==> src/rtl/mux_scan_sequencer_if.sv <==
// Purpose : bundles the start/data request, the mux-facing D/S/out lines and the scan results.
// Latency : none, wiring only.
// Backpres: none; start is a level request that the sequencer samples only while idle.
//
// Ports (master = sequencer side, slave = requester plus the mux under test):
//   start, data_in          request and word to scan
//   D0..D7, S0..S2          data and select lines towards the 8:1 mux
//   mux_out                 combinational return from the mux
//   ser_out, ser_valid      serial sample stream, one pulse per select value
//   captured, busy, done    reassembled word and scan status
//   err                     compare result, held until the next accepted start
interface mux_scan_if;
    logic       start;
    logic [7:0] data_in;
    logic       D0, D1, D2, D3, D4, D5, D6, D7;
    logic       S0, S1, S2;
    logic       mux_out;
    logic       ser_out;
    logic       ser_valid;
    logic [7:0] captured;
    logic       busy;
    logic       done;
    logic       err;

    modport master (
        input  start, data_in, mux_out,
        output D0, D1, D2, D3, D4, D5, D6, D7,
        output S0, S1, S2,
        output ser_out, ser_valid, captured, busy, done, err
    );

    modport slave (
        output start, data_in, mux_out,
        input  D0, D1, D2, D3, D4, D5, D6, D7,
        input  S0, S1, S2,
        input  ser_out, ser_valid, captured, busy, done, err
    );
endinterface

==> src/rtl/mux_scan_sequencer.sv <==
// Purpose : drives a latched word into an 8:1 mux, walks the selects 0..7, captures and compares the output.
// Latency : start accepted at edge 0, samples at edges DIV..8*DIV, done high the cycle after edge 8*DIV.
// Backpres: start is ignored while busy (STEP/DONE) and on the first edge after reset release.
//
// Ports:
//   clk      rising-edge clock
//   rst_n    asynchronous active-low reset
//   bus      mux_scan_if.master: start/data_in in, D0..D7/S0..S2 out, mux_out in,
//            ser_out/ser_valid/captured/busy/done/err out
module mux_scan_sequencer #(
    parameter int unsigned DIV   = 1,   // cycles per select step, 0 behaves as 1
    parameter int unsigned DIV_W = 4    // width of the step divider
) (
    input  logic           clk,
    input  logic           rst_n,
    mux_scan_if.master     bus
);

    localparam int unsigned      DIV_EFF  = (DIV == 0) ? 1 : DIV;
    localparam logic [DIV_W-1:0] DIV_LAST = DIV_W'(DIV_EFF - 1);

    typedef enum logic [1:0] {
        IDLE = 2'd0,
        STEP = 2'd1,
        DONE = 2'd2
    } state_t;

    state_t           state_q;
    state_t           state_d;

    // Stays low for the first edge after reset release so a start that is
    // already high when reset lifts is not taken on that same edge.
    logic             armed_q;

    logic [7:0]       d_reg;
    logic [2:0]       sel_q;
    logic [DIV_W-1:0] div_q;
    logic [7:0]       captured_q;
    logic             ser_out_q;
    logic             ser_valid_q;
    logic             err_q;

    logic             accept;
    logic             sample;
    logic             last_sample;
    logic             busy;
    logic             done;
    logic [7:0]       cap_next;

    //------------------------------------------------------------------
    // State register
    //------------------------------------------------------------------
    always_ff @(posedge clk or negedge rst_n) begin
        if (!rst_n) begin
            state_q <= IDLE;
        end else begin
            state_q <= state_d;
        end
    end

    //------------------------------------------------------------------
    // Next state and control strobes
    //------------------------------------------------------------------
    always_comb begin
        state_d     = state_q;
        accept      = 1'b0;
        sample      = 1'b0;
        last_sample = 1'b0;
        busy        = 1'b0;
        done        = 1'b0;

        // Captured word including the bit being sampled this cycle, so the
        // final compare sees the sel=7 sample taken on the DONE entry edge.
        cap_next        = captured_q;
        cap_next[sel_q] = bus.mux_out;

        case (state_q)
            IDLE: begin
                if (bus.start && armed_q) begin
                    accept  = 1'b1;
                    state_d = STEP;
                end
            end
            STEP: begin
                busy = 1'b1;
                if (div_q == DIV_LAST) begin
                    sample = 1'b1;
                    if (sel_q == 3'd7) begin
                        last_sample = 1'b1;
                        state_d     = DONE;
                    end
                end
            end
            DONE: begin
                busy    = 1'b1;
                done    = 1'b1;
                state_d = IDLE;
            end
            default: begin
                state_d = IDLE;
            end
        endcase
    end

    //------------------------------------------------------------------
    // Datapath: latched word, select walk, divider, capture and compare
    //------------------------------------------------------------------
    always_ff @(posedge clk or negedge rst_n) begin
        if (!rst_n) begin
            armed_q     <= 1'b0;
            d_reg       <= 8'h00;
            sel_q       <= 3'd0;
            div_q       <= '0;
            captured_q  <= 8'h00;
            ser_out_q   <= 1'b0;
            ser_valid_q <= 1'b0;
            err_q       <= 1'b0;
        end else begin
            armed_q     <= 1'b1;
            ser_valid_q <= 1'b0;

            if (accept) begin
                d_reg      <= bus.data_in;
                sel_q      <= 3'd0;
                div_q      <= '0;
                captured_q <= 8'h00;
                err_q      <= 1'b0;
            end else if (state_q == STEP) begin
                if (sample) begin
                    captured_q  <= cap_next;
                    ser_out_q   <= bus.mux_out;
                    ser_valid_q <= 1'b1;
                    div_q       <= '0;
                    if (last_sample) begin
                        // sel stays at 7 until the next accepted start
                        err_q <= (cap_next != d_reg);
                    end else begin
                        sel_q <= sel_q + 3'd1;
                    end
                end else begin
                    div_q <= div_q + 1'b1;
                end
            end
        end
    end

    //------------------------------------------------------------------
    // Outputs
    //------------------------------------------------------------------
    assign bus.D0 = d_reg[0];
    assign bus.D1 = d_reg[1];
    assign bus.D2 = d_reg[2];
    assign bus.D3 = d_reg[3];
    assign bus.D4 = d_reg[4];
    assign bus.D5 = d_reg[5];
    assign bus.D6 = d_reg[6];
    assign bus.D7 = d_reg[7];

    assign bus.S0 = sel_q[0];
    assign bus.S1 = sel_q[1];
    assign bus.S2 = sel_q[2];

    assign bus.ser_out   = ser_out_q;
    assign bus.ser_valid = ser_valid_q;
    assign bus.captured  = captured_q;
    assign bus.busy      = busy;
    assign bus.done      = done;
    assign bus.err       = err_q;

endmodule

==> src/flat_wrapper.sv <==
// flat-port wrapper written by rule: the top's interface ports become plain ports
module mux_scan_sequencer_flat 
#(
    parameter int unsigned DIV   = 1,                                            
    parameter int unsigned DIV_W = 4                                
)
  (clk, rst_n, bus_start, bus_data_in, bus_mux_out, bus_D0, bus_D1, bus_D2, bus_D3, bus_D4, bus_D5, bus_D6, bus_D7, bus_S0, bus_S1, bus_S2, bus_ser_out, bus_ser_valid, bus_captured, bus_busy, bus_done, bus_err);
  mux_scan_if bus_i ();
  input  logic clk;
  input  logic rst_n;
  input wire logic [$bits(bus_i.start)-1:0] bus_start;
  input wire logic [$bits(bus_i.data_in)-1:0] bus_data_in;
  input wire logic [$bits(bus_i.mux_out)-1:0] bus_mux_out;
  output wire logic [$bits(bus_i.D0)-1:0] bus_D0;
  output wire logic [$bits(bus_i.D1)-1:0] bus_D1;
  output wire logic [$bits(bus_i.D2)-1:0] bus_D2;
  output wire logic [$bits(bus_i.D3)-1:0] bus_D3;
  output wire logic [$bits(bus_i.D4)-1:0] bus_D4;
  output wire logic [$bits(bus_i.D5)-1:0] bus_D5;
  output wire logic [$bits(bus_i.D6)-1:0] bus_D6;
  output wire logic [$bits(bus_i.D7)-1:0] bus_D7;
  output wire logic [$bits(bus_i.S0)-1:0] bus_S0;
  output wire logic [$bits(bus_i.S1)-1:0] bus_S1;
  output wire logic [$bits(bus_i.S2)-1:0] bus_S2;
  output wire logic [$bits(bus_i.ser_out)-1:0] bus_ser_out;
  output wire logic [$bits(bus_i.ser_valid)-1:0] bus_ser_valid;
  output wire logic [$bits(bus_i.captured)-1:0] bus_captured;
  output wire logic [$bits(bus_i.busy)-1:0] bus_busy;
  output wire logic [$bits(bus_i.done)-1:0] bus_done;
  output wire logic [$bits(bus_i.err)-1:0] bus_err;
  assign bus_i.start = bus_start;
  assign bus_i.data_in = bus_data_in;
  assign bus_i.mux_out = bus_mux_out;
  assign bus_D0 = bus_i.D0;
  assign bus_D1 = bus_i.D1;
  assign bus_D2 = bus_i.D2;
  assign bus_D3 = bus_i.D3;
  assign bus_D4 = bus_i.D4;
  assign bus_D5 = bus_i.D5;
  assign bus_D6 = bus_i.D6;
  assign bus_D7 = bus_i.D7;
  assign bus_S0 = bus_i.S0;
  assign bus_S1 = bus_i.S1;
  assign bus_S2 = bus_i.S2;
  assign bus_ser_out = bus_i.ser_out;
  assign bus_ser_valid = bus_i.ser_valid;
  assign bus_captured = bus_i.captured;
  assign bus_busy = bus_i.busy;
  assign bus_done = bus_i.done;
  assign bus_err = bus_i.err;
  mux_scan_sequencer #(.DIV(DIV), .DIV_W(DIV_W)) u_core (.clk(clk), .rst_n(rst_n), .bus(bus_i));
endmodule
==> config.mk <==
export PLATFORM = asap7
export DESIGN_NAME = mux_scan_sequencer_flat
export DESIGN_NICKNAME = d
export VERILOG_FILES = /design/src/rtl/mux_scan_sequencer_if.sv /design/src/rtl/mux_scan_sequencer.sv /design/src/flat_wrapper.sv
export SDC_FILE = /design/constraint.sdc
export NUM_CORES = 1
export LEC_CHECK = 0
export BUFFER_PORTS_ARGS = -buffer_cell BUFx2_ASAP7_75t_R
export CAP_MARGIN = 10
export CORE_MARGIN = 1.2
export CORE_UTILIZATION = 50
export CORNER = WC
export CTS_BUF_LIST = BUFx16f_ASAP7_75t_R
export DETAILED_ROUTE_END_ITERATION = 10
export PLACE_DENSITY = 0.77
export REMOVE_ABC_BUFFERS = 1
export SYNTH_ARGS = -nofsm -noshare
export SYNTH_HDL_FRONTEND = slang
export SYNTH_SLANG_ARGS = --single-unit
==> constraint.sdc <==
# times in ps, capacitances in fF
create_clock -name clk -period 370 [get_ports clk]
set_clock_uncertainty 15 [all_clocks]
set_input_delay 18.5 -clock clk [delete_from_list [all_inputs] [get_ports clk]]
set_output_delay 18.5 -clock clk [all_outputs]
set_load 2 [all_outputs]
==> impl_metrics.env, run 1 <==
export IMPL_status="finished, violations left"
export IMPL_violations="setup timing"
export IMPL_hpwlAfterDp_um=380
export IMPL_ys_seq_area_share_pct=45.0
export IMPL_place_congestion=0.496
export IMPL_ys_ff_latch=29
export IMPL_vias=1958
export IMPL_wl_m2_um=180
export IMPL_num_fill_cells=253
export IMPL_final_common_cell="BUFx2"
export IMPL_crit_arrival_ps=407
export IMPL_viasPerCell=6.02
export IMPL_finalSetupTns_ps=-32.9
export IMPL_finalNetCount=286
export IMPL_row_count=25
export IMPL_grt_pass1_vias=1869
export IMPL_critPathRequiredTime_ps=374
export IMPL_syn_inst=178
export IMPL_grt_usage_pct=7.59
export IMPL_power_density_nw_per_um2=15200
export IMPL_port_buffers=35
export IMPL_dr_pass1_iters=3
export IMPL_async_reset_ff_share_pct=100
export IMPL_diodes=0
export IMPL_drt_iter0_drc=21
export IMPL_synth_flop_cell="DFFASRHQNx1"
export IMPL_cts_buffers_inserted=5
export IMPL_critPathLaunchType="register"
export IMPL_synth_warnings=1
export IMPL_cp_max_fo=7
export IMPL_period_share_pct=109
export IMPL_post_place_ws_ps=-58.1
export IMPL_relSlewSlack_pct=39.0
export IMPL_antenna_left=0
export IMPL_hp_class="in -> reg"
export IMPL_syn_to_final_growth_pct=38.7
export IMPL_io_pins=36
export IMPL_drt_total_wl_um=517
export IMPL_dieArea_um2=88.2
export IMPL_max_vdd_ir_drop_v=0.00412
export IMPL_grt_start_max_net_pins=30
export IMPL_fin_cells=325
export IMPL_fmax_ghz=2.48
export IMPL_syn_area_um2=24.4
export IMPL_syn_avg_cell_area_um2=0.137
export IMPL_hold_violations=0
export IMPL_cts_sinks=29
export IMPL_cts_tree="done"
export IMPL_wire_per_inst_um=1.59
export IMPL_drive_above_1_share_pct=44.4
export IMPL_slew_viol_final=0
export IMPL_yosysUniqueCellTypes=28
export IMPL_drcViolationCount=0
export IMPL_fin_util_pct=72.6
export IMPL_clkLatencyLatePin_ps=54
export IMPL_p_leak_nw=368
export IMPL_dp_cells=314
export IMPL_fp_dieW_um=9.39
export IMPL_setup_viol=1
export IMPL_layout_common_cells="BUFx2 (61), TIEHIx1 (30), DFFASRHQNx1 (29)"
export IMPL_critPathKind="reg -> reg"
export IMPL_rsz0062_at_grt="true"
export IMPL_worst_pin_slew_ps=195
export IMPL_cts_root_buf="BUFx16f"
export IMPL_fin_ws_ps=-32.9
export IMPL_htreeDepth=2
export IMPL_grt_pass1_wl_um=853
export IMPL_clk_pin_slew_worst_paths_ps=13
export IMPL_die_h_um=9.39
export IMPL_grt_overflow_total=0
export IMPL_cts_path_max_buffers=2
export IMPL_cp_end_kind="register"
export IMPL_whs_ps=6.22
export IMPL_m4_length_um=47
export IMPL_post_route_min_period_ps=403
export IMPL_start_util_pct=52.4
export IMPL_dr_wl_m3_um=267
export IMPL_core_um2=46.7
export IMPL_maxCapViolations=0
synthesized netlist by cell type (all sizes together), types with 3 or more instances:
cell	number	area share, %
INV	31	6.1
AND3	8	2.9
AND2	11	4.2
OA21	8	3.3
NAND2	5	2.0
NOR2	7	2.5
BUF	10	3.0
AND4	6	2.6
AO21	21	7.5
OAI21	5	2.4
OR2	3	1.1
OR3	16	5.7
XNOR2	5	3.3
DFFASRHQN	29	45
AO32	3	1.4
critical path, cell delays in order, from the launching register on:
cell,delay [ps]
DFFASRHQNx1,104
BUFx3,49
OR3x1,53
OR3x1,52
AND5x2,37
AND5x2,37
AOI211x1,21
per-stage QoR:
step,power (mW),area (µm²)
finish,0.517,33.9
global route,0.536,33.9
CTS,0.516,33.9
detailed placement,0.399,31.6
global placement,0.397,31.6
floorplan,0.310,25.0
routing by layer:
metal	GRT usage, %	vias up	part of all wire [%]
M7	0	-	0
M4	2.82	25	9.1
M1	-	756	-
M6	0	0	0
M2	16.0	1063	35
M3	15.4	114	52
M5	2.70	0	4.1
path summary, 6_finish.rpt:
path	cells after the start	to	from	slack (ps)
max	6	u_core.bus.err	u_core.sel_q[0]	-33
min	3	u_core.d_reg[6]	bus_data_in[6]	6
max reg2reg	6	u_core.bus.err	u_core.sel_q[0]	-33
min reg2reg	3	u_core.bus.err	u_core.bus.err	88
max in group asynchronous	2	u_core.d_reg[7]	rst_n	289
min in group asynchronous	2	u_core.div_q[3]	rst_n	10
power by group:
group          switching (mW)  leakage [nW]  internal (mW)
Clock                  0.0326          37.5         0.0742
Sequential             0.0183          63.5          0.106
Combinational           0.141           267          0.145
final cells by class:
cell class | count | area (µm²) | share of cell area [%]
multi-input combinational | 107 | 11.4 | 33.6
sequential | 29 | 11.0 | 32.4
timing repair buffer | 70 | 5.44 | 16.0
clock buffer | 5 | 1.60 | 4.73
inverter | 31 | 1.50 | 4.43
tap | 50 | 1.46 | 4.30
tie | 30 | 1.31 | 3.87
clock inverter | 3 | 0.175 | 0.516
timing repair:
item / 4_1_cts / 5_1_grt
resized for setup: 6 / 3
setup buffers: 3 / 0
pin swaps: 8 / 2
endpoints found under the setup margin: 1 / 3
hold buffers: 1 / 0
cloned: 0 / 0
endpoints found under the hold margin: 29 / 0
logic make-up (layout without fill, tap and decap cells):
kind of cell    Yosys count  after routing  share of synthesized area (%)
simple gates             58             58                           23.3
flops                    29             29                           45.0
compound gates           43             43                           18.4
xor+xnor                  6              6                           3.94
buf+inv                  41            109                           9.19
other cells               1             30                          0.179
Note: power is estimated with default switching activity, not from simulation.
==> run 2, diff against run 1 <==
--- a/config.mk
+++ b/config.mk
@@ -7,11 +7,11 @@
 export LEC_CHECK = 0
 export BUFFER_PORTS_ARGS = -buffer_cell BUFx2_ASAP7_75t_R
 export CAP_MARGIN = 10
-export CORE_MARGIN = 1.2
 export CORE_UTILIZATION = 50
 export CORNER = WC
 export CTS_BUF_LIST = BUFx16f_ASAP7_75t_R
 export DETAILED_ROUTE_END_ITERATION = 10
+export GPL_TIMING_DRIVEN = 0
 export PLACE_DENSITY = 0.77
 export REMOVE_ABC_BUFFERS = 1
 export SYNTH_ARGS = -nofsm -noshare
==> impl_metrics.env, run 2 (synthesized netlist as in run 1, its figures left out) <==
export IMPL_status="finished, violations left"
export IMPL_violations="setup timing"
export IMPL_antenna_left=0
export IMPL_fin_ws_ps=-42.2
export IMPL_vias=2000
export IMPL_critPathKind="reg -> reg"
export IMPL_dp_cells=282
export IMPL_power_density_nw_per_um2=15600
export IMPL_r2r_cells=7
export IMPL_diodes=0
export IMPL_wire_per_inst_um=1.68
export IMPL_grt_pass1_wl_um=829
export IMPL_min_delay_start="bus_data_in[4]"
export IMPL_post_route_min_period_ps=412
export IMPL_drt_total_wl_um=537
export IMPL_grt_pass1_vias=1899
export IMPL_dieArea_um2=80.8
export IMPL_hpwlAfterDp_um=337
export IMPL_finalNetCount=280
export IMPL_die_h_um=8.99
export IMPL_grt_overflow_total=0
export IMPL_relSlewSlack_pct=37.8
export IMPL_setup_viol=2
export IMPL_dr_pass1_iters=3
export IMPL_slew_viol_final=0
export IMPL_clkLatencyLatePin_ps=54
export IMPL_cp_endpoint="u_core.bus.err"
export IMPL_place_congestion=0.500
export IMPL_period_share_pct=111
export IMPL_core_um2=46.7
export IMPL_fin_util_pct=72.4
export IMPL_io_pins=36
export IMPL_fmax_ghz=2.43
export IMPL_clk_pin_slew_worst_paths_ps=13
export IMPL_m4_length_um=58
export IMPL_r2r_start="u_core.sel_q[0]"
export IMPL_viasPerCell=6.27
export IMPL_grt_usage_pct=8.32
export IMPL_port_buffers=35
export IMPL_drcViolationCount=0
export IMPL_start_util_pct=52.4
export IMPL_max_vdd_ir_drop_v=0.00545
export IMPL_cts_sinks=29
export IMPL_critPathLaunchType="register"
export IMPL_layout_common_cells="BUFx2 (54), TIEHIx1 (30), DFFASRHQNx1 (29)"
export IMPL_postPlaceCellArea_um2=29.0
export IMPL_final_area_um2=33.8
export IMPL_final_common_cell="BUFx2"
export IMPL_cp_end_kind="register"
export IMPL_fin_cells=319
export IMPL_cts_root_buf="BUFx16f"
export IMPL_worst_pin_slew_ps=199
export IMPL_grt_start_max_net_pins=30
export IMPL_cts_tree="done"
export IMPL_syn_to_final_growth_pct=38.2
export IMPL_drt_iter0_drc=29
export IMPL_drive_above_1_share_pct=43.9
export IMPL_crit_start="u_core.sel_q[0]"
export IMPL_dr_wl_m3_um=270
export IMPL_crit_arrival_ps=440
export IMPL_wl_m2_um=187
export IMPL_hp_class="in -> reg"
export IMPL_cts_path_max_buffers=2
export IMPL_rsz0062_at_grt="true"
export IMPL_r2r_end="u_core.bus.err"
export IMPL_cts_buffers_inserted=5
export IMPL_cp_max_fo=4
export IMPL_p_leak_nw=368
export IMPL_critPathRequiredTime_ps=398
export IMPL_row_count=25
export IMPL_htreeDepth=2
export IMPL_maxCapViolations=0
export IMPL_r2r_setup_slack_ps=-42
export IMPL_hold_violations=0
export IMPL_fp_dieW_um=8.99
export IMPL_highest_layer="M5"
-- run 2: cell type report --
class | count | area, µm²
Fill cell | 241 | 12.9
Multi-Input combinational cell | 107 | 11.5
Clock inverter | 3 | 0.160
Tie cell | 30 | 1.31
Tap cell | 50 | 1.46
Timing Repair Buffer | 64 | 5.22
Clock buffer | 5 | 1.60
Sequential cell | 29 | 11.0
Inverter | 31 | 1.55
-- run 2: worst max-delay path, stage by stage (launching register included) --
cell and delay, ps:
DFFASRHQNx1 94, BUFx3 43, BUFx3 30, AND3x4 40, AO33x2 64, AOI211x1 31, AND5x2 60, AOI211x1 23
-- run 2: layer usage --
| metal | track usage [%] | up-vias |
|---|---|---|
| M5 | 2.86 | 0 |
| M6 | 0 | 0 |
| M4 | 3.88 | 24 |
| M2 | 17.0 | 1088 |
| M3 | 16.8 | 144 |
| M7 | 0 | - |
| M1 | - | 744 |
-- run 2: how the worst min path moves through the flow --
stage / end / slack [ps] / depth (start not counted)
after detailed placement: u_core.div_q[2] / 49 / 1
after global placement: u_core.div_q[3] / 49 / 1
after floorplan: u_core.armed_q / -25 / 0
after CTS: u_core.d_reg[4] / 5 / 3
after global routing: u_core.d_reg[4] / 5 / 3
final: u_core.d_reg[4] / 5 / 3
-- run 2: what timing repair did --
item                                    in CTS  in global routing
hold buffers                                 1                  0
cloned                                       0                  0
pin swaps                                    6                  6
setup buffers                               23                  5
resized for setup                            8                  9
endpoints found under the setup margin      24                 10
hold endpoints to repair                    29                  0
-- run 2: report_power, final --
part           internal (mW)  switching (mW)  total (mW)
combinational          0.152           0.145       0.297
clock                 0.0740          0.0320       0.106
sequential             0.106          0.0186       0.124
total                  0.331           0.196       0.527
-- run 2: through the flow --
step	hold WS, ps	worst slack (ps)	total power, mW	setup TNS, ps
floorplan	-24.7	-78.9	0.310	-275
global placement	48.7	-111	0.362	-1494
detailed placement	48.7	-108	0.365	-1478
CTS	5.21	-41.4	0.503	-41.4
global route	4.65	-51.2	0.544	-66.4
finish	5.35	-42.2	0.527	-47.6
==> run 3, diff against run 2 <==
--- a/config.mk
+++ b/config.mk
@@ -5,9 +5,10 @@
 export SDC_FILE = /design/constraint.sdc
 export NUM_CORES = 1
 export LEC_CHECK = 0
+export ABC_AREA = 1
 export BUFFER_PORTS_ARGS = -buffer_cell BUFx2_ASAP7_75t_R
 export CAP_MARGIN = 10
-export CORE_UTILIZATION = 50
+export CORE_UTILIZATION = 51
 export CORNER = WC
 export CTS_BUF_LIST = BUFx16f_ASAP7_75t_R
 export DETAILED_ROUTE_END_ITERATION = 10
==> impl_metrics.env, run 3 <==
export IMPL_diodes=0
export IMPL_grt_start_max_net_pins=30
export IMPL_hold_depth=3
export IMPL_ys_seq_area_share_pct=39.6
export IMPL_dr_pass1_iters=4
export IMPL_post_route_min_period_ps=385
export IMPL_synth_warnings=1
export IMPL_finalSetupTns_ps=-14.6
export IMPL_synth_top_area_share_pct=39.6
export IMPL_ys_ff_latch=29
export IMPL_die_h_um=9.38
export IMPL_critPathRequiredTime_ps=375
export IMPL_crit_arrival_ps=390
export IMPL_violations="setup timing"
export IMPL_async_reset_ff_share_pct=100
export IMPL_cp_max_fo=6
export IMPL_viasPerCell=5.95
export IMPL_cts_sinks=29
export IMPL_rsz0062_at_grt="true"
export IMPL_clk_pin_slew_worst_paths_ps=13
export IMPL_relSlewSlack_pct=39.6
export IMPL_r2r_cells=8
export IMPL_synth_most_common_cell="NOR2x1"
export IMPL_status="finished, violations left"
export IMPL_cts_buffers_inserted=5
export IMPL_syn_avg_cell_area_um2=0.131
export IMPL_drive_above_1_share_pct=38.2
export IMPL_wire_per_inst_um=1.55
export IMPL_grt_pass1_wl_um=902
export IMPL_yosysTopAreaCell="DFFASRHQNx1"
export IMPL_final_area_um2=37.7
export IMPL_synth_common_cells="NOR2x1 (35), DFFASRHQNx1 (29), INVx1 (27)"
export IMPL_cp_end_kind="register"
export IMPL_fp_dieW_um=9.38
export IMPL_critPathKind="reg -> reg"
export IMPL_core_um2=53.5
export IMPL_cts_root_buf="BUFx16f"
export IMPL_setup_viol=1
export IMPL_synth_area_top_cells="DFFASRHQNx1 (40%), NOR2x1 (11%), OAI21x1 (6.7%)"
export IMPL_drt_total_wl_um=564
export IMPL_hold_violations=0
export IMPL_dieArea_um2=88.0
export IMPL_hpwlAfterDp_um=360
export IMPL_place_congestion=0.511
export IMPL_power_density_nw_per_um2=15700
export IMPL_row_count=27
export IMPL_post_place_ws_ps=-149
export IMPL_max_vdd_ir_drop_v=0.00395
export IMPL_final_common_cell="BUFx2"
export IMPL_finalNetCount=321
export IMPL_fin_cells=363
export IMPL_grt_usage_pct=8.17
export IMPL_clkLatencyLatePin_ps=55
export IMPL_hp_class="in -> reg"
export IMPL_fin_ws_ps=-14.6
export IMPL_io_pins=36
export IMPL_cts_tree="done"
export IMPL_vias=2161
export IMPL_worst_pin_slew_ps=193
export IMPL_p_total_uw=591
export IMPL_critPathLaunchType="register"
export IMPL_min_delay_start="bus_data_in[2]"
export IMPL_syn_to_final_growth_pct=35.7
export IMPL_min_to="u_core.d_reg[2]"
export IMPL_slew_viol_final=0
export IMPL_postPlaceCellArea_um2=31.2
export IMPL_start_util_pct=51.9
export IMPL_drcViolationCount=0
export IMPL_fmax_ghz=2.60
export IMPL_synth_flop_cell="DFFASRHQNx1"
export IMPL_syn_area_um2=27.8
export IMPL_maxCapViolations=0
export IMPL_syn_inst=212
export IMPL_r2r_end="u_core.bus.err"
export IMPL_p_leak_nw=404
export IMPL_layout_common_cells="BUFx2 (64), NOR2x1 (30), TIEHIx1 (30)"
export IMPL_htreeDepth=2
export IMPL_antenna_left=0
export IMPL_grt_overflow_total=0
export IMPL_whs_ps=7.05
export IMPL_r2r_start="u_core.sel_q[0]"
export IMPL_cts_path_max_buffers=2
export IMPL_port_buffers=35
export IMPL_r2r_setup_slack_ps=-15
export IMPL_yosysUniqueCellTypes=26
export IMPL_fin_util_pct=70.4
export IMPL_dp_cells=312
export IMPL_drt_iter0_drc=29
export IMPL_grt_pass1_vias=2061
export IMPL_period_share_pct=104
[run 3: changes by cell type after synthesis, moves of 4 or more]
| cell | delta |
|---|---|
| AO21x1 | -5 |
| NAND2x1 | +6 |
| NAND3x1 | +7 |
| AND3x1 | +6 |
| AND4x1 | -4 |
| AO32x1 | +6 |
| OR3x1 | -15 |
| AND2x2 | -4 |
| NOR2x1 | +28 |
| AOI21x1 | +8 |
| OAI21x1 | +11 |
| OA21x2 | -8 |
| XNOR2x2 | -5 |
[run 3: cell families (layout without fill, tap and decap cells)]
kind of cell              after synthesis  count (layout)  share of synthesized area [%]
and+or+nand+nor                        79              79                           27.5
buffers and inverters                  52             120                           12.9
AOI/OAI and AO/OA                      50              50                           19.3
DFF                                    29              29                           39.6
other                                   1              30                          0.157
xor gates and xnor gates                1               1                          0.630
[run 3: metal layers]
| metal | GRT usage [%] | routed length [µm] | up-vias |
|---|---|---|---|
| M4 | 2.58 | 57 | 27 |
| M2 | 16.4 | 182 | 1160 |
| M5 | 3.04 | 18 | 0 |
| M1 | - | - | 836 |
| M7 | 0 | 0 | - |
| M3 | 17.6 | 306 | 138 |
| M6 | 0 | 0 | 0 |
[run 3: worst max path at each step]
stage	from	to	cells past startpoint
6_report	u_core.sel_q[0]	u_core.bus.err	8
5_1_grt	u_core.sel_q[0]	u_core.bus.err	9
4_1_cts	u_core.sel_q[0]	u_core.bus.err	8
3_5_place_dp	u_core.sel_q[2]	u_core.bus.err	8
3_3_place_gp	u_core.sel_q[2]	u_core.bus.err	8
2_1_floorplan	u_core.sel_q[2]	u_core.bus.err	8
[run 3: power breakdown]
part           total [mW]  switching (mW)  internal, mW  leakage, nW
registers           0.141          0.0275         0.114         64.3
logic               0.345           0.185         0.160          303
clock network       0.105          0.0312        0.0735         36.4
total               0.591           0.244         0.347          404
[run 3: worst max-delay path, stage by stage, from the launching register on]
cell	delay, ps
DFFASRHQNx1	91
BUFx3	43
NOR2x2	27
AND3x1	45
NOR2x1	24
XOR2x1	42
NAND2x1	23
NOR2x1	22
AOI21x1	18
[run 3: timing repair]
item / 4_1_cts / 5_1_grt
endpoints found under the setup margin: 28 / 4
setup buffers: 29 / 6
hold buffers: 9 / 0
gates resized for setup: 17 / 7
pin swaps: 8 / 5
endpoints found under the hold margin: 37 / 0
[run 3: area by class of cell]
type / instances / area (µm²)
fillers: 271 / 15.8
multi-input cells: 130 / 14.2
flip-flops and latches: 29 / 11.0
repair buffers: 79 / 6.27
inverters: 34 / 1.68
clock buffers: 5 / 1.60
well taps: 54 / 1.57
tie cells: 30 / 1.31
clock inverters: 2 / 0.102
